$ cat src/rtl/adder_share_arb_if.sv
// Handshake bundle between NUM_REQ requesters, the shared external adder and the result consumer.
// Optional macro ADD_ARB_CHAIN_EN adds the per-requester req_chain lock request.
interface adder_share_arb_if #(
  parameter int NUM_REQ = 3,
  parameter int ID_W    = $clog2(NUM_REQ)
);
  logic [NUM_REQ-1:0]    req_valid;
  logic [NUM_REQ-1:0]    req_ready;
  logic [NUM_REQ*32-1:0] req_a;
  logic [NUM_REQ*32-1:0] req_b;
  logic [NUM_REQ-1:0]    req_cin;
`ifdef ADD_ARB_CHAIN_EN
  logic [NUM_REQ-1:0]    req_chain;
`endif
  logic [31:0]           add_a;
  logic [31:0]           add_b;
  logic                  add_cin;
  logic [31:0]           add_sum;
  logic                  add_cout;
  logic                  rsp_valid;
  logic                  rsp_ready;
  logic [31:0]           rsp_sum;
  logic                  rsp_cout;
  logic [ID_W-1:0]       rsp_id;

  modport slave (
`ifdef ADD_ARB_CHAIN_EN
    input  req_chain,
`endif
    input  req_valid, req_a, req_b, req_cin, add_sum, add_cout, rsp_ready,
    output req_ready, add_a, add_b, add_cin, rsp_valid, rsp_sum, rsp_cout, rsp_id
  );

  modport master (
`ifdef ADD_ARB_CHAIN_EN
    output req_chain,
`endif
    output req_valid, req_a, req_b, req_cin, add_sum, add_cout, rsp_ready,
    input  req_ready, add_a, add_b, add_cin, rsp_valid, rsp_sum, rsp_cout, rsp_id
  );
endinterface

$ cat src/rtl/adder_share_arb.sv
// Round-robin arbiter sharing one external 32-bit adder, with a single registered result slot.
// Optional macro ADD_ARB_CHAIN_EN: chained multi-word adds lock the grant and forward carry.
module adder_share_arb #(
  parameter int NUM_REQ = 3,
  parameter int ID_W    = $clog2(NUM_REQ)
) (
  input  logic             clk,
  input  logic             rst_n,
  adder_share_arb_if.slave bus
);

  logic                r_rsp_valid;
  logic [31:0]         r_rsp_sum;
  logic                r_rsp_cout;
  logic [ID_W-1:0]     r_rsp_id;
  logic [ID_W-1:0]     r_ptr;

  logic                w_any;
  logic [ID_W-1:0]     w_win;
  logic [ID_W:0]       w_idx;
  logic                w_can_accept;
  logic                w_accept;
  logic [ID_W-1:0]     w_ptr_nxt;
  logic [NUM_REQ-1:0]  w_ready;
  logic [31:0]         w_add_a;
  logic [31:0]         w_add_b;
  logic                w_add_cin;

`ifdef ADD_ARB_CHAIN_EN
  logic                r_lock;
  logic [ID_W-1:0]     r_lock_id;
  logic                r_cout_q;
`endif

  assign w_can_accept = !r_rsp_valid || bus.rsp_ready;
  assign w_accept     = rst_n && w_can_accept && w_any;
  assign w_ptr_nxt    = (w_win == ID_W'(NUM_REQ - 1)) ? '0 : w_win + ID_W'(1);

  // Winner search: first valid requester starting at r_ptr, wrapping modulo NUM_REQ.
  always_comb begin
    w_any = 1'b0;
    w_win = '0;
    w_idx = '0;
    for (int k = 0; k < NUM_REQ; k++) begin
      w_idx = {1'b0, r_ptr} + (ID_W+1)'(k);
      if (w_idx >= (ID_W+1)'(NUM_REQ)) begin
        w_idx = w_idx - (ID_W+1)'(NUM_REQ);
      end else begin
        w_idx = w_idx;
      end
      if (!w_any && bus.req_valid[w_idx[ID_W-1:0]]) begin
        w_any = 1'b1;
        w_win = w_idx[ID_W-1:0];
      end else begin
        w_any = w_any;
      end
    end
`ifdef ADD_ARB_CHAIN_EN
    // A chain in progress owns the adder until its closing beat.
    if (r_lock) begin
      w_any = bus.req_valid[r_lock_id];
      w_win = r_lock_id;
    end else begin
      w_win = w_win;
    end
`endif
  end

  // Grant decode and operand mux onto the shared adder.
  always_comb begin
    w_ready   = '0;
    w_add_a   = 32'd0;
    w_add_b   = 32'd0;
    w_add_cin = 1'b0;
    for (int i = 0; i < NUM_REQ; i++) begin
      if (w_any && (w_win == ID_W'(i))) begin
        w_ready[i] = rst_n && w_can_accept;
        w_add_a    = bus.req_a[32*i +: 32];
        w_add_b    = bus.req_b[32*i +: 32];
        w_add_cin  = bus.req_cin[i];
      end else begin
        w_ready[i] = 1'b0;
      end
    end
`ifdef ADD_ARB_CHAIN_EN
    if (r_lock && w_any) begin
      w_add_cin = r_cout_q;
    end else begin
      w_add_cin = w_add_cin;
    end
`endif
  end

  // Result slot and round-robin pointer.
  always_ff @(posedge clk or negedge rst_n) begin
    if (!rst_n) begin
      r_rsp_valid <= 1'b0;
      r_rsp_sum   <= 32'd0;
      r_rsp_cout  <= 1'b0;
      r_rsp_id    <= '0;
      r_ptr       <= '0;
    end else if (w_accept) begin
      r_rsp_valid <= 1'b1;
      r_rsp_sum   <= bus.add_sum;
      r_rsp_cout  <= bus.add_cout;
      r_rsp_id    <= w_win;
`ifdef ADD_ARB_CHAIN_EN
      if (!bus.req_chain[w_win]) begin
        r_ptr <= w_ptr_nxt;
      end else begin
        r_ptr <= r_ptr;
      end
`else
      r_ptr <= w_ptr_nxt;
`endif
    end else if (r_rsp_valid && bus.rsp_ready) begin
      r_rsp_valid <= 1'b0;
    end else begin
      r_rsp_valid <= r_rsp_valid;
    end
  end

`ifdef ADD_ARB_CHAIN_EN
  // Chain lock state and carry forwarded between beats.
  always_ff @(posedge clk or negedge rst_n) begin
    if (!rst_n) begin
      r_lock    <= 1'b0;
      r_lock_id <= '0;
      r_cout_q  <= 1'b0;
    end else if (w_accept && bus.req_chain[w_win]) begin
      r_lock    <= 1'b1;
      r_lock_id <= w_win;
      r_cout_q  <= bus.add_cout;
    end else if (w_accept) begin
      r_lock    <= 1'b0;
    end else begin
      r_lock    <= r_lock;
    end
  end
`endif

  assign bus.req_ready = w_ready;
  assign bus.add_a     = w_add_a;
  assign bus.add_b     = w_add_b;
  assign bus.add_cin   = w_add_cin;
  assign bus.rsp_valid = r_rsp_valid;
  assign bus.rsp_sum   = r_rsp_sum;
  assign bus.rsp_cout  = r_rsp_cout;
  assign bus.rsp_id    = r_rsp_id;

endmodule
$ cat src/flat_wrapper.sv
// flat-port wrapper written by rule: the top's interface ports become plain ports
module adder_share_arb_flat 
#(
  parameter int NUM_REQ = 3,
  parameter int ID_W    = $clog2(NUM_REQ)
)
  (clk, rst_n, bus_req_valid, bus_req_a, bus_req_b, bus_req_cin, bus_add_sum, bus_add_cout, bus_rsp_ready, bus_req_ready, bus_add_a, bus_add_b, bus_add_cin, bus_rsp_valid, bus_rsp_sum, bus_rsp_cout, bus_rsp_id);
  adder_share_arb_if #(.NUM_REQ(NUM_REQ), .ID_W(ID_W)) bus_i ();
  input  logic clk;
  input  logic rst_n;
  input wire logic [$bits(bus_i.req_valid)-1:0] bus_req_valid;
  input wire logic [$bits(bus_i.req_a)-1:0] bus_req_a;
  input wire logic [$bits(bus_i.req_b)-1:0] bus_req_b;
  input wire logic [$bits(bus_i.req_cin)-1:0] bus_req_cin;
  input wire logic [$bits(bus_i.add_sum)-1:0] bus_add_sum;
  input wire logic [$bits(bus_i.add_cout)-1:0] bus_add_cout;
  input wire logic [$bits(bus_i.rsp_ready)-1:0] bus_rsp_ready;
  output wire logic [$bits(bus_i.req_ready)-1:0] bus_req_ready;
  output wire logic [$bits(bus_i.add_a)-1:0] bus_add_a;
  output wire logic [$bits(bus_i.add_b)-1:0] bus_add_b;
  output wire logic [$bits(bus_i.add_cin)-1:0] bus_add_cin;
  output wire logic [$bits(bus_i.rsp_valid)-1:0] bus_rsp_valid;
  output wire logic [$bits(bus_i.rsp_sum)-1:0] bus_rsp_sum;
  output wire logic [$bits(bus_i.rsp_cout)-1:0] bus_rsp_cout;
  output wire logic [$bits(bus_i.rsp_id)-1:0] bus_rsp_id;
  assign bus_i.req_valid = bus_req_valid;
  assign bus_i.req_a = bus_req_a;
  assign bus_i.req_b = bus_req_b;
  assign bus_i.req_cin = bus_req_cin;
  assign bus_i.add_sum = bus_add_sum;
  assign bus_i.add_cout = bus_add_cout;
  assign bus_i.rsp_ready = bus_rsp_ready;
  assign bus_req_ready = bus_i.req_ready;
  assign bus_add_a = bus_i.add_a;
  assign bus_add_b = bus_i.add_b;
  assign bus_add_cin = bus_i.add_cin;
  assign bus_rsp_valid = bus_i.rsp_valid;
  assign bus_rsp_sum = bus_i.rsp_sum;
  assign bus_rsp_cout = bus_i.rsp_cout;
  assign bus_rsp_id = bus_i.rsp_id;
  adder_share_arb #(.NUM_REQ(NUM_REQ), .ID_W(ID_W)) u_core (.clk(clk), .rst_n(rst_n), .bus(bus_i));
endmodule
$ cat config.mk
export PLATFORM = asap7
export DESIGN_NAME = adder_share_arb_flat
export DESIGN_NICKNAME = d
export VERILOG_FILES = /design/src/rtl/adder_share_arb_if.sv /design/src/rtl/adder_share_arb.sv /design/src/flat_wrapper.sv
export SDC_FILE = /design/constraint.sdc
export NUM_CORES = 1
export LEC_CHECK = 0
export BUFFER_PORTS_ARGS = -buffer_cell BUFx4_ASAP7_75t_R
export CAP_MARGIN = 20
export CORE_MARGIN = 1
export CORE_UTILIZATION = 37
export CORNER = BC
export DETAILED_ROUTE_END_ITERATION = 7
export GPL_ROUTABILITY_DRIVEN = 0
export GPL_TIMING_DRIVEN = 0
export PLACE_DENSITY = 0.84
export SYNTH_ARGS = -nofsm -noshare
export SYNTH_HDL_FRONTEND = slang
export SYNTH_SLANG_ARGS = --single-unit
$ cat constraint.sdc
# times in ps, capacitances in fF
create_clock -name clk -period 289 [get_ports clk]
set_input_delay 72.25 -clock clk [delete_from_list [all_inputs] [get_ports clk]]
set_output_delay 72.25 -clock clk [all_outputs]
set_load 2 [all_outputs]
$ cat asap7_excerpts/config.mk
# Excerpt of asap7/config.mk
# A value set with ?= is a default, which the design's own settings replace.
export DONT_USE_CELLS          = *x1p*_ASAP7* *xp*_ASAP7*
export DONT_USE_CELLS          += SDF* ICG*
export MIN_ROUTING_LAYER       ?= M2
export MIN_CLK_ROUTING_LAYER   ?= M4
export MAX_ROUTING_LAYER       ?= M7
$ cat asap7_excerpts/tech.lef
# Excerpt of asap7/lef/asap7_tech_1x_201209.lef
LAYER M2
  TYPE ROUTING ;
  DIRECTION HORIZONTAL ;
  WIDTH 0.018 ;
  PITCH 0.045 0.036 ;
END M2
LAYER M3
  TYPE ROUTING ;
  DIRECTION VERTICAL ;
  PITCH 0.036 ;
  WIDTH 0.018 ;
END M3
LAYER M4
  TYPE ROUTING ;
  DIRECTION HORIZONTAL ;
  PITCH 0.048 ;
  WIDTH 0.024 ;
END M4
LAYER M5
  TYPE ROUTING ;
  DIRECTION VERTICAL ;
  PITCH 0.048 ;
  WIDTH 0.024 ;
END M5
LAYER M6
  TYPE ROUTING ;
  DIRECTION HORIZONTAL ;
  PITCH 0.064 ;
  WIDTH 0.032 ;
END M6
LAYER M7
  TYPE ROUTING ;
  DIRECTION VERTICAL ;
  PITCH 0.064 ;
  WIDTH 0.032 ;
  TYPE ROUTING ;
  DIRECTION VERTICAL ;
END M7
# Excerpt of asap7/lef/asap7sc7p5t_28_R_1x_220121a.lef
SITE asap7sc7p5t
  CLASS CORE ;
  SIZE 0.054 BY 0.270 ;
END asap7sc7p5t
$ cat asap7_excerpts/setRC.tcl
# Excerpt of asap7/setRC.tcl
# Resistance in kohm and capacitance in fF, per um of wire. Final timing uses extracted values instead.
set_layer_rc -layer M2 -resistance 4.62311E-02 -capacitance 1.84542E-01
set_layer_rc -layer M3 -resistance 3.63251E-02 -capacitance 1.53955E-01
set_layer_rc -layer M4 -resistance 2.03083E-02 -capacitance 1.89434E-01
set_layer_rc -layer M5 -resistance 1.93005E-02 -capacitance 1.71593E-01
set_layer_rc -layer M6 -resistance 1.18619E-02 -capacitance 1.76146E-01
set_layer_rc -layer M7 -resistance 1.25311E-02 -capacitance 1.47030E-01
set_wire_rc -signal -resistance 3.23151E-02 -capacitance 1.73323E-01
set_wire_rc -clock -resistance 5.13971E-02 -capacitance 1.44549E-01
$ cat asap7_excerpts/cells.lib
/* Excerpt of the cell library that the flow read, with its values unchanged. Cells: for some kinds
   of gate, the type with the most total area after synthesis of the first run. It also covers part
   of the worst setup path after layout of the first run. Some of that path's arcs have their delay
   table, in full. Further tables are examples, with their first few index points only. Units and
   nominal conditions, the same in each file, are given once. Everything else is left out. */
/* asap7/lib/NLDM/asap7sc7p5t_AO_RVT_FF_nldm_211120.lib.gz */
library (asap7sc7p5t_AO_RVT_FF_nldm_211120) {
  delay_model : table_lookup;
  capacitive_load_unit (1,ff);
  leakage_power_unit : "1pW";
  time_unit : "1ps";
  voltage_unit : "1V";
  input_threshold_pct_fall : 50;
  input_threshold_pct_rise : 50;
  nom_temperature : 0;
  nom_voltage : 0.77;
  output_threshold_pct_fall : 50;
  output_threshold_pct_rise : 50;
  slew_lower_threshold_pct_fall : 10;
  slew_lower_threshold_pct_rise : 10;
  slew_upper_threshold_pct_fall : 90;
  slew_upper_threshold_pct_rise : 90;
  operating_conditions (PVT_0P77V_0C) {
    process : 1;
    temperature : 0;
    voltage : 0.77;
  }
  cell (AO222x2_ASAP7_75t_R) {
    area : 0.17496;
    leakage_power () {
      value : 140.366;
    }
    pin (Y) {
      direction : output;
      function : "(A1 * A2) + (B1 * B2) + (C1 * C2)";
    }
    pin (A1) {
      direction : input;
      capacitance : 0.612009;
    }
    pin (A2) {
      direction : input;
      capacitance : 0.577875;
    }
    pin (B1) {
      direction : input;
      capacitance : 0.608173;
    }
    pin (B2) {
      direction : input;
      capacitance : 0.561761;
    }
    pin (C1) {
      direction : input;
      capacitance : 0.652363;
    }
    pin (C2) {
      direction : input;
      capacitance : 0.609353;
    }
  }
}
/* asap7/lib/NLDM/asap7sc7p5t_INVBUF_RVT_FF_nldm_220122.lib.gz */
library (asap7sc7p5t_INVBUF_RVT_FF_nldm_211120) {
  cell (BUFx2_ASAP7_75t_R) {
    area : 0.0729;
    leakage_power () {
      value : 86.9786;
    }
    pin (Y) {
      direction : output;
      function : "A";
    }
    pin (A) {
      direction : input;
      capacitance : 0.577042;
    }
  }
  cell (INVx1_ASAP7_75t_R) {
    area : 0.04374;
    leakage_power () {
      value : 32.6162;
    }
    pin (Y) {
      direction : output;
      function : "!A";
    }
    pin (A) {
      direction : input;
      capacitance : 0.683716;
    }
  }
}
/* asap7/lib/NLDM/asap7sc7p5t_SIMPLE_RVT_FF_nldm_211120.lib.gz */
library (asap7sc7p5t_SIMPLE_RVT_FF_nldm_250407) {
  lu_table_template (delay_template_7x7) {
    variable_1 : input_net_transition;
    variable_2 : total_output_net_capacitance;
  }
  cell (AND2x2_ASAP7_75t_R) {
    area : 0.08748;
    cell_leakage_power : 91.3895;
    leakage_power () {
      value : 91.3895;
    }
    pin (Y) {
      direction : output;
      function : "(A * B)";
    }
    pin (A) {
      direction : input;
      capacitance : 0.565527;
    }
    pin (B) {
      direction : input;
      capacitance : 0.577011;
    }
  }
  cell (OR3x1_ASAP7_75t_R) {
    area : 0.08748;
    pin (Y) {
      direction : output;
      function : "(A) + (B) + (C)";
      timing () {
        related_pin : "C";
        timing_sense : positive_unate;
        timing_type : combinational;
        cell_fall (delay_template_7x7) {
          index_1 ("5, 10, 20, 40, 80, 160, 320");
          index_2 ("0.72, 1.44, 2.88, 5.76, 11.52, 23.04, 46.08");
          values ( \
            "19.7481, 22.3152, 26.5745, 33.9556, 47.627, 74.3527, 127.546", \
            "20.6325, 23.1986, 27.4568, 34.8433, 48.5186, 75.2448, 128.466", \
            "22.3352, 24.8895, 29.1497, 36.5426, 50.231, 76.9363, 130.167", \
            "24.8863, 27.5249, 31.9081, 39.4055, 53.1461, 79.8719, 133.097", \
            "28.8688, 31.6153, 36.1276, 43.787, 57.6517, 84.5071, 137.781", \
            "35.5537, 38.5003, 43.2339, 51.0964, 65.1403, 92.0723, 145.468", \
            "46.9844, 50.262, 55.4162, 63.687, 78.1133, 105.19, 158.615" \
          );
        }
      }
    }
    pin (A) {
      direction : input;
      capacitance : 0.653695;
    }
    pin (B) {
      direction : input;
      capacitance : 0.613187;
    }
    pin (C) {
      direction : input;
      capacitance : 0.646268;
    }
  }
}
/* asap7/lib/NLDM/asap7sc7p5t_SEQ_RVT_FF_nldm_220123.lib */
library (asap7sc7p5t_SEQ_RVT_FF_nldm_220123) {
  lu_table_template (delay_template_7x7) {
    variable_1 : input_net_transition;
    variable_2 : total_output_net_capacitance;
  }
  power_lut_template (passive_power_template_7x1) {
    variable_1 : input_transition_time;
  }
  cell (DFFASRHQNx1_ASAP7_75t_R) {
    area : 0.37908;
    leakage_power () {
      value : 190.671;
    }
    pin (QN) {
      direction : output;
      function : "IQN";
      timing () {
        related_pin : "CLK";
        timing_sense : non_unate;
        timing_type : rising_edge;
        cell_rise (delay_template_7x7) {
          index_1 ("5, 10, 20, 40, 80, 160, 320");
          index_2 ("0.72, 1.44, 2.88, 5.76, 11.52, 23.04, 46.08");
          values ( \
            "36.9439, 40.4758, 46.3054, 55.9834, 72.4464, 103.23, 163.707", \
            "38.459, 42.001, 47.8334, 57.5094, 74.0094, 104.727, 165.441", \
            "41.1668, 44.7092, 50.5411, 60.2201, 76.7139, 107.432, 168.159", \
            "45.1073, 48.6359, 54.4694, 64.1477, 80.6348, 111.372, 172.001", \
            "50.24, 53.786, 59.6159, 69.2883, 85.7843, 116.456, 177.253", \
            "56.9003, 60.432, 66.263, 75.9417, 92.3965, 123.158, 183.723", \
            "64.9872, 68.507, 74.3301, 83.9773, 100.474, 131.281, 191.669" \
          );
        }
      }
    }
    pin (CLK) {
      direction : input;
      capacitance : 0.503152;
      internal_power () {
        when : "(!D * !RESETN * !SETN * !QN)";
        rise_power (passive_power_template_7x1) {
          index_1 ("5, 10, 20");
          values ( \
            "0.3345, 0.32966, 0.324972" \
          );
        }
      }
    }
    pin (D) {
      direction : input;
      capacitance : 0.623429;
    }
    pin (RESETN) {
      direction : input;
      capacitance : 0.802909;
    }
    pin (SETN) {
      direction : input;
      capacitance : 1.16446;
    }
    ff (IQN,IQNN) {
      clear : "!SETN";
      clocked_on : "CLK";
      next_state : "!D";
      preset : "!RESETN";
    }
  }
}
Use of the excerpt's cells after synthesis of the first run
Instances and area
  DFFASRHQNx1: count 37, area 14.026 µm²
  AO222x2: count 65, area 11.372 µm²
  AND2x2: count 35, area 3.062 µm²
  INVx1: count 39, area 1.706 µm²
  BUFx2: count 23, area 1.677 µm²
  OR3x1: count 1, area 0.087 µm²
  types not in the excerpt (16): count 60, area 5.934 µm²
  all cells: count 260, area 37.864 µm²

Slew, load and delay along the final worst setup path of the first run
Extracted parasitics: loads include the wires, and delays are computed at the effective capacitance, not at the whole load.
Launch
  kind: reg2out
  clock arrival at the launching flip-flop: 37.1 ps
Arcs
  DFFASRHQNx1: arc CLK to QN, edge in and out rise to rise, wire delay to the input 0.0 ps, slew at the input 21.5 ps, load capacitance 3.43 fF, cell delay 52.6 ps
  INVx4: arc A to Y, edge in and out rise to fall, wire delay to the input 0.3 ps, slew at the input 31.2 ps, load capacitance 4.45 fF, cell delay 9.8 ps
  OR3x1: arc C to Y, edge in and out fall to fall, wire delay to the input 0.3 ps, slew at the input 13.1 ps, load capacitance 1.26 fF, cell delay 23.0 ps
  OA211x2: arc C to Y, edge in and out fall to fall, wire delay to the input 0.1 ps, slew at the input 11.4 ps, load capacitance 5.10 fF, cell delay 35.5 ps
  BUFx6f: arc A to Y, edge in and out fall to fall, wire delay to the input 0.3 ps, slew at the input 21.0 ps, load capacitance 11.34 fF, cell delay 20.0 ps
  BUFx12f: arc A to Y, edge in and out fall to fall, wire delay to the input 1.5 ps, slew at the input 15.2 ps, load capacitance 4.82 fF, cell delay 15.0 ps
  AO222x2: arc B1 to Y, edge in and out fall to fall, wire delay to the input 0.6 ps, slew at the input 6.5 ps, load capacitance 2.39 fF, cell delay 31.7 ps
  BUFx6f: arc A to Y, edge in and out fall to fall, wire delay to the input 0.6 ps, slew at the input 14.3 ps, load capacitance 2.21 fF, cell delay 14.2 ps
End of the path
  arrival time: 242.8 ps
  required time: 216.8 ps
  setup slack: -26.0 ps

==> flow_metrics.py, run 1 <==
metrics = {
    "cts": {
        "clk_latency_ps": 38,
        "cts_max_level": 2,
        "hold_buffers": 0,
        "root_buffer": "BUFx2",
        "cts.clk_slew.worst_paths_ps": 23,
        "cts_sinks": 37,
        "cts_tree": "done",
        "cts_buffers": 5,
        "cts_buffer_depth": 2,
    },
    "logic_synthesis": {
        "yosysSeqAreaShare": 0.370,
        "synth_cells": 260,
        "synthDistinctLibCells": 22,
        "synth_area_um2": 37.9,
        "ys_seq_elements": 37,
        "ys.warnings.count": 1,
        "syn_avg_cell_area_um2": 0.146,
    },
    "grt": {
        "use_m4": 0.0932,
        "grt_pass1_vias": 5003,
        "grt_use_m2": 0.278,
        "grt_util_all_layers": 0.157,
        "busiest_layer": "M3",
        "m3_usage": 0.309,
        "grt_pass1_wl_um": 2840,
        "gr-total-overflow": 0,
        "grt_max_degree": 39,
    },
    "sta": {
        "fin_crit_sh": 1.09,
        "finalMaxSlewViolations": 0,
        "finalWorstSetupSlack_ps": -26.0,
        "fin_worst_skew_ps": 3.47,
        "hold_viol_final": 0,
        "fin_tns_setup_ps": -1393,
        "rsz0062_at_grt": "yes",
        "slew_headroom": 0.866,
        "fin_crit_ps": 315,
        "clock.fmax_mhz": 3170,
        "setup_viol": 67,
        "tightest_slew_ps": 42.8,
    },
    "die": {
        "start_util": 0.377,
        "die_y_um": 12.1,
        "rows": 37,
        "ioPinCount": 338,
        "dieArea_um2": 147,
        "die_w_um": 12.1,
        "core_area_um2": 100,
    },
    "cells_and_area": {
        "syn_to_final_growth_pct": 117,
        "diodes": 0,
        "fin_area_um2": 82.0,
        "drive_gt1_frac": 0.758,
        "stdcell_count": 727,
        "final_cell_mix": "BUFx4 (279), BUFx6f (72), AO222x2 (65)",
        "mostFrequentLayoutCell": "BUFx4",
        "layout.nets": 888,
    },
    "drt": {
        "drcViolationCount": 0,
        "drt-initial-drc-count": 78,
        "firstDrtPassIters": 4,
        "vias": 4971,
        "post_drt_wl_per_cell_um": 2.69,
        "wl_um": 1950,
        "via_per_inst": 6.84,
        "postRouteAntennaNets": 0,
    },
    "worst_setup_path": {
        "cp-start-kind": "flop",
        "crit_type": "flop to primary output",
        "rrSetupSlack_ps": 92,
        "cp.arrival_ps": 243,
        "required_ps": 217,
        "end_kind": "primary output",
        "cp_max_fo": 5,
        "reg2reg_depth": 8,
    },
    "power": {
        "peakVddDrop_uv": 5770,
        "p_per_area_mw_per_mm2": 16100,
        "p_leak_nw": 49.3,
    },
    "placement": {
        "dp_hpwl_um": 1650,
        "place_inst": 707,
        "port_buffers": 337,
        "dp_slack_ps": -34.8,
        "postPlaceCellArea_um2": 76.0,
    },
    "min_path": {
        "min_path_type": "primary input to asynchronous set/reset pin",
    },
    "status": {
        "violations": "negative setup slack",
        "outcome": "finished with violations",
    },
    "job": {
        "cap_viol_max_count": 0,
    },
}
-- worst max-delay path, stage by stage, from the launching register on --
cell,delay (ps)
DFFASRHQNx1,53
INVx4,10
OR3x1,23
OA211x2,35
BUFx6f,20
BUFx12f,15
AO222x2,32
BUFx6f,14
-- cell type report --
class | instances | area, um2
buffer | 29 | 3.63
clock buffer | 6 | 0.598
fill | 463 | 18.3
inverter | 41 | 1.87
multi-input combinational | 152 | 19.4
sequential | 37 | 14.0
tap | 74 | 2.16
tie | 37 | 1.62
timing repair buffer | 351 | 38.7
-- registers in the layout, indices dropped and copies added (netlist names) --
register,cells
u_core.bus.rsp_sum,32
u_core.r_ptr,2
u_core.bus.rsp_id,1
u_core.bus.rsp_valid,1
u_core.bus.rsp_cout,1
-- repair_timing --
action                                  in CTS  in global routing
endpoints found under the setup margin      68                 68
resized for setup                          159                  8
pin swaps                                   10                  6
gates cloned                                 7                  0
setup buffers                                8                  0
-- final timing paths --
check | start | to
min in group clk | bus_rsp_ready | u_core.bus.rsp_valid
max in group asynchronous | rst_n | u_core.bus.rsp_sum[4]
hold reg to reg | u_core.bus.rsp_valid | u_core.bus.rsp_valid
setup reg to reg | u_core.r_ptr[0] | u_core.r_ptr[1]
setup / recovery | u_core.r_ptr[0] | bus_add_b[8]
hold / removal | rst_n | u_core.bus.rsp_sum[13]
-- report_power, final --
group	total (mW)	switching, mW	internal, mW	leakage (nW)
Combinational	0.996	0.367	0.629	44.7
Sequential	0.216	0.0147	0.201	4.25
Clock	0.107	0.0603	0.0467	0.446
Total	1.32	0.442	0.877	49.3
-- synth_stat cells --
library cell,instances,area share
AND2x2,35,0.081
AND3x1,1,0.0023
AO21x1,37,0.085
AO222x2,65,0.30
AOI21x1,1,0.0031
AOI221x1,1,0.0054
BUFx2,23,0.044
BUFx6f,6,0.023
DFFASRHQNx1,37,0.37
INVx1,39,0.045
INVx2,1,0.0015
INVx4,1,0.0023
NAND2x1,1,0.0023
NOR2x1,1,0.0023
NOR3x1,1,0.0042
OA211x2,2,0.0062
OA21x2,3,0.0081
OAI21x1,1,0.0031
OAI22x1,1,0.0039
OR2x2,1,0.0023
OR3x1,1,0.0023
TIEHIx1,1,0.0012
-- kinds of logic after synthesis --
kind of cell    Yosys count  synth area share
compound gates          111             0.415
buf+inv                  70             0.116
flops                    37             0.370
other cells               1           0.00116
simple gates             41            0.0966
-- per-layer routing --
layer  share of wire  routed length [um]
M7                 0                   0
M3              0.45                 881
M6                 0                   0
M5              0.11                 214
M2              0.29                 559
M4              0.15                 297
-- stage by stage --
| step | power (mW) | hold WS (ps) | util |
|---|---|---|---|
| final | 1.32 | 27.5 | 0.817 |
| after global routing | 1.35 | 28.1 | 0.817 |
| after global placement | 1.04 | 40.6 | 0.757 |
| after detailed placement | 1.04 | 41.6 | 0.757 |
| after floorplan | 0.633 | 39.1 | - |
| after CTS | 1.31 | 30.3 | 0.817 |
No activity file was read; power rests on OpenSTA's default activity.
==> run 2, diff against run 1 <==
ABC_CLOCK_PERIOD_IN_PS = 360   (was unset)
clock period = 360 ps   (was 289 ps; I/O delays follow)
==> flow_metrics.py, run 2 (synthesized netlist as in run 1, its figures left out) <==
metrics = {
    "cells_and_area": {
        "syn_to_final_growth_pct": 102,
        "final_cell_mix": "BUFx4 (336), AO222x2 (65), INVx1 (39)",
        "drive_gt1_frac": 0.751,
        "largest_reg_flops": 32,
        "layout.nets": 874,
        "mostFrequentLayoutCell": "BUFx4",
        "diodes": 0,
        "fin_area_um2": 76.6,
    },
    "sta": {
        "fin_crit_sh": 0.977,
        "rsz0062_at_grt": "no",
        "slew_headroom": 0.785,
        "clock.fmax_mhz": 2840,
        "setup_viol": 0,
        "fin_worst_skew_ps": 3.00,
        "fin_tns_setup_ps": 0,
        "fin_crit_ps": 352,
        "tightest_slew_ps": 68.9,
        "hold_viol_final": 0,
        "finalMaxSlewViolations": 0,
    },
    "drt": {
        "route.m4.wl_um": 296,
        "via_per_inst": 6.84,
        "postRouteAntennaNets": 0,
        "drt-initial-drc-count": 107,
        "wl_m3_um": 813,
        "vias": 4878,
        "wl_um": 1860,
        "firstDrtPassIters": 4,
        "wl_m2_um": 533,
        "post_drt_wl_per_cell_um": 2.60,
        "drcViolationCount": 0,
    },
    "power": {
        "combPwrFrac": 0.713,
        "p_leak_nw": 43.3,
        "switching_share": 0.346,
        "peakVddDrop_uv": 4050,
        "clkPwrFrac": 0.094,
        "p_int_mw": 0.600,
        "p_per_area_mw_per_mm2": 12000,
        "p_seq_frac": 0.193,
        "p_sw_mw": 0.318,
    },
    "worst_setup_path": {
        "slowest_delay_ps": 28,
        "worst-path-buf-inv": 4,
        "r2r_start": "u_core.bus.rsp_valid",
        "cp-start-kind": "primary input",
        "required_ps": 270,
        "cp_top_family": "buffers and inverters",
        "path_cells": "BUFx4f, OA21x2, OA21x2, BUFx2, BUFx2, AND2x2, BUFx4",
        "end_kind": "primary output",
        "rrSetupSlack_ps": 172,
        "crit_type": "primary input to primary output",
        "rr_endpoint": "u_core.bus.rsp_sum[20]",
        "cp_max_fo": 38,
        "cp.arrival_ps": 262,
        "cpMaxStageDelayCell": "BUFx4f",
        "reg2reg_depth": 6,
    },
    "cts": {
        "cts.clk_slew.worst_paths_ps": 24,
        "clk_latency_ps": 38,
        "cts_buffers": 5,
        "cts_sinks": 37,
        "postCtsSetupBuffers": 0,
        "cts_max_level": 2,
        "cts_tree": "done",
        "cts_buffer_depth": 2,
        "root_buffer": "BUFx2",
    },
    "job": {
        "cap_viol_max_count": 0,
    },
    "placement": {
        "postPlaceCellArea_um2": 76.0,
        "dp_hpwl_um": 1650,
        "port_buffers": 337,
    },
    "min_path": {
        "min_from": "u_core.bus.rsp_valid",
        "min_path_type": "flop to flop",
        "min_to": "u_core.bus.rsp_valid",
        "holdPathStages": 1,
    },
    "grt": {
        "grt_pass1_wl_um": 2710,
        "grt_util_all_layers": 0.149,
        "gr-total-overflow": 0,
        "grt_max_degree": 39,
        "grt_pass1_vias": 4842,
    },
    "die": {
        "start_util": 0.377,
        "core_area_um2": 100,
        "dieArea_um2": 147,
        "ioPinCount": 338,
        "die_w_um": 12.1,
        "rows": 37,
        "die_y_um": 12.1,
    },
    "status": {
        "outcome": "completed",
    },
}
==> run 2: cell count changes in the layout (fill, tap and decap cells not counted), sizes merged <==
| cell | previous run | this run |
|---|---|---|
| BUF | 386 | 372 |
==> run 2: layer usage <==
metal / track usage / part of all wire / up-vias
M3: 0.286 / 0.44 / 539
M6: 0 / 0 / 0
M2: 0.269 / 0.29 / 2401
M5: 0.0956 / 0.11 / 0
M7: 0 / 0 / -
M1: - / - / 1743
M4: 0.0889 / 0.16 / 195
==> run 2: power by group through the flow <==
stage | Sequential [mW] | Clock (mW) | Combinational, mW
final | 0.177 | 0.0862 | 0.654
after detailed placement | 0.181 | 0 | 0.654
after floorplan | 0.179 | 0 | 0.329
after CTS | 0.177 | 0.0860 | 0.656
after global routing | 0.178 | 0.0898 | 0.675
after global placement | 0.180 | 0 | 0.652
==> run 2: worst register-to-register path, stage delays in order, from the launching register on <==
cell,delay (ps)
DFFASRHQNx1,51
OA21x2,24
OA21x2,18
BUFx2,23
BUFx2,28
AND2x2,20
AO21x1,12
==> run 2: how the worst max path moves through the flow <==
stage | startpoint | end | slack [ps] | depth (start not counted)
2_1_floorplan | bus_req_valid[2] | bus_add_a[23] | 63 | 5
3_3_place_gp | rst_n | bus_req_ready[0] | 0.9 | 7
3_5_place_dp | rst_n | bus_req_ready[0] | 0.7 | 7
4_1_cts | rst_n | bus_req_ready[0] | 0.4 | 7
5_1_grt | rst_n | bus_req_ready[2] | 2 | 7
6_report | rst_n | bus_req_ready[2] | 8 | 7
==> run 2: repair_timing <==
item / 4_1_cts / 5_1_grt
resized for setup: 0 / 2
endpoints found under the setup margin: 0 / 2
endpoints found under the hold margin: 0 / 0
hold buffers: 0 / 0
==> run 2: through the flow <==
| stage | utilization | cells | total power, mW | hold slack (ps) | worst slack (ps) |
|---|---|---|---|---|---|
| floorplan | - | 296 | 0.508 | 39.1 | 62.8 |
| global placement | 0.757 | 707 | 0.832 | 40.6 | 0.922 |
| detailed placement | 0.757 | 707 | 0.835 | 41.6 | 0.750 |
| CTS | 0.763 | 713 | 0.919 | 41.9 | 0.355 |
| global route | 0.764 | 713 | 0.942 | 42.6 | 1.70 |
| finish | 0.764 | 713 | 0.917 | 41.2 | 8.38 |
==> run 2: cell type report <==
| cell class | instances | area, um2 |
|---|---|---|
| Buffer | 29 | 2.57 |
| Clock buffer | 6 | 0.598 |
| Fill cell | 533 | 23.7 |
| Inverter | 41 | 1.85 |
| Multi-Input combinational cell | 152 | 19.4 |
| Sequential cell | 37 | 14.0 |
| Tap cell | 74 | 2.16 |
| Tie cell | 37 | 1.62 |
| Timing Repair Buffer | 337 | 34.4 |
==> run 3, diff against run 2 <==
--- a/config.mk
+++ b/config.mk
@@ -16,4 +16,5 @@
 export GPL_TIMING_DRIVEN = 0
 export PLACE_DENSITY = 0.84
+export RECOVER_POWER = 50
 export SYNTH_ARGS = -nofsm -noshare
 export SYNTH_HDL_FRONTEND = slang
==> constraint.sdc (replaced) <==
# times in ps, capacitances in fF
create_clock -name clk -period 360 [get_ports clk]
set_input_delay 18 -clock clk [delete_from_list [all_inputs] [get_ports clk]]
set_output_delay 18 -clock clk [all_outputs]
set_load 2 [all_outputs]
==> flow_metrics.py, run 3 (synthesized netlist as in run 1, its figures left out) <==
metrics = {
    "status": {
        "outcome": "completed",
    },
    "cts": {
        "cts_max_level": 2,
        "cts_sinks": 37,
        "cts.clk_slew.worst_paths_ps": 23,
        "hold_buffers": 3,
        "cts_buffer_depth": 2,
        "root_buffer": "BUFx2",
        "cts_tree": "done",
        "postCtsSetupBuffers": 0,
        "ctsResizeCount": 0,
        "cts_buffers": 5,
        "clk_latency_ps": 38,
    },
    "sta": {
        "finalMaxSlewViolations": 0,
        "fin_crit_sh": 0.759,
        "fin_crit_ps": 273,
        "fin_tns_setup_ps": 0,
        "fin_worst_skew_ps": 2.82,
        "tightest_slew_ps": 122,
        "hold_slack_ps": 6.40,
        "rsz0062_at_grt": "no",
        "clock.fmax_mhz": 3660,
        "setup_viol": 0,
        "slew_headroom": 0.620,
        "hold_viol_final": 0,
    },
    "cells_and_area": {
        "syn_to_final_growth_pct": 103,
        "nFillCells": 535,
        "diodes": 0,
        "final_cell_mix": "BUFx4 (336), AO222x2 (65), INVx1 (40)",
        "layout.nets": 878,
        "largest_reg_flops": 32,
        "finish.utilization": 0.766,
        "mostFrequentLayoutCell": "BUFx4",
        "drive_gt1_frac": 0.751,
        "stdcell_count": 717,
    },
    "drt": {
        "wl_m3_um": 813,
        "drt-initial-drc-count": 90,
        "post_drt_wl_per_cell_um": 2.59,
        "route.m4.wl_um": 293,
        "drcViolationCount": 0,
        "firstDrtPassIters": 3,
        "postRouteAntennaNets": 0,
        "wl_m2_um": 534,
        "vias": 4870,
        "via_per_inst": 6.79,
        "wl_um": 1860,
    },
    "worst_setup_path": {
        "cp_max_fo": 10,
        "end_kind": "primary output",
        "crit_type": "flop to primary output",
        "required_ps": 342,
        "cp-start-kind": "flop",
        "cp.arrival_ps": 255,
    },
    "placement": {
        "port_buffers": 337,
        "place_inst": 707,
        "dp_hpwl_um": 1650,
    },
    "die": {
        "dieArea_um2": 147,
        "core_area_um2": 100,
        "start_util": 0.377,
        "die_y_um": 12.1,
        "rows": 37,
        "ioPinCount": 338,
        "die_w_um": 12.1,
    },
    "grt": {
        "grt_pass1_vias": 4851,
        "grt_max_degree": 39,
        "grt_pass1_wl_um": 2720,
        "gr-total-overflow": 0,
        "grt_util_all_layers": 0.149,
    },
    "power": {
        "p_leak_nw": 43.4,
        "peakVddDrop_uv": 4050,
        "p_per_area_mw_per_mm2": 11900,
    },
    "job": {
        "cap_viol_max_count": 0,
    },
    "min_path": {
        "min_path_type": "primary input to flop",
    },
}
==> run 3: changes by cell type in the layout (fill, tap and decap cells not counted), sizes merged <==
cell | before | now
BUF | 372 | 376
==> run 3: worst max-delay path, cell delays in order (launching register included) <==
cell,delay (ps)
DFFASRHQNx1,61
INVx4,13
OAI22x1,10
OA21x2,23
BUFx2,24
BUFx2,27
AO222x2,35
BUFx4,21
==> run 3: path summary, 6_finish.rpt <==
path | startpoint | to | slack [ps] | cells after the start
worst min-delay path | bus_add_cout | u_core.bus.rsp_cout | 6 | 3
worst max-delay path | u_core.r_ptr[0] | bus_add_b[8] | 87 | 7
max in group asynchronous | rst_n | u_core.bus.rsp_sum[31] | 325 | 2
min in group asynchronous | rst_n | u_core.bus.rsp_sum[9] | 9 | 2
worst max register to register | u_core.bus.rsp_valid | u_core.bus.rsp_sum[20] | 172 | 6
worst min register to register | u_core.bus.rsp_valid | u_core.bus.rsp_valid | 41 | 1
==> run 3: cell type report <==
type                       count  area, um2  area share
tie                           37       1.62      0.0211
multi-input combinational    152       19.4       0.252
tap                           74       2.16      0.0281
clock buffer                   6      0.598     0.00778
sequential                    37       14.0       0.183
inverter                      41       1.84      0.0239
buffer                        29       2.55      0.0332
timing repair buffer         341       34.7       0.451
==> run 3: metrics by stage <==
step	total power [mW]	cell area (um2)	setup WS, ps
finish	0.918	76.8	86.7
global route	0.943	76.8	79.0
CTS	0.919	76.8	86.6
detailed placement	0.835	76.0	131
global placement	0.832	76.0	132
floorplan	0.508	39.4	164
==> run 3: layer usage <==
| layer | up-vias | global-route usage |
|---|---|---|
| M1 | 1751 | - |
| M2 | 2397 | 0.271 |
| M3 | 523 | 0.287 |
| M4 | 197 | 0.0867 |
| M5 | 2 | 0.0956 |
| M6 | 0 | 0 |
| M7 | - | 0 |
==> run 3: power breakdown <==
group          switching, mW  internal (mW)  leakage [nW]
Combinational          0.254          0.401          38.7
Sequential            0.0150          0.161          4.25
Clock                 0.0487         0.0375         0.446
Total                  0.318          0.600          43.4
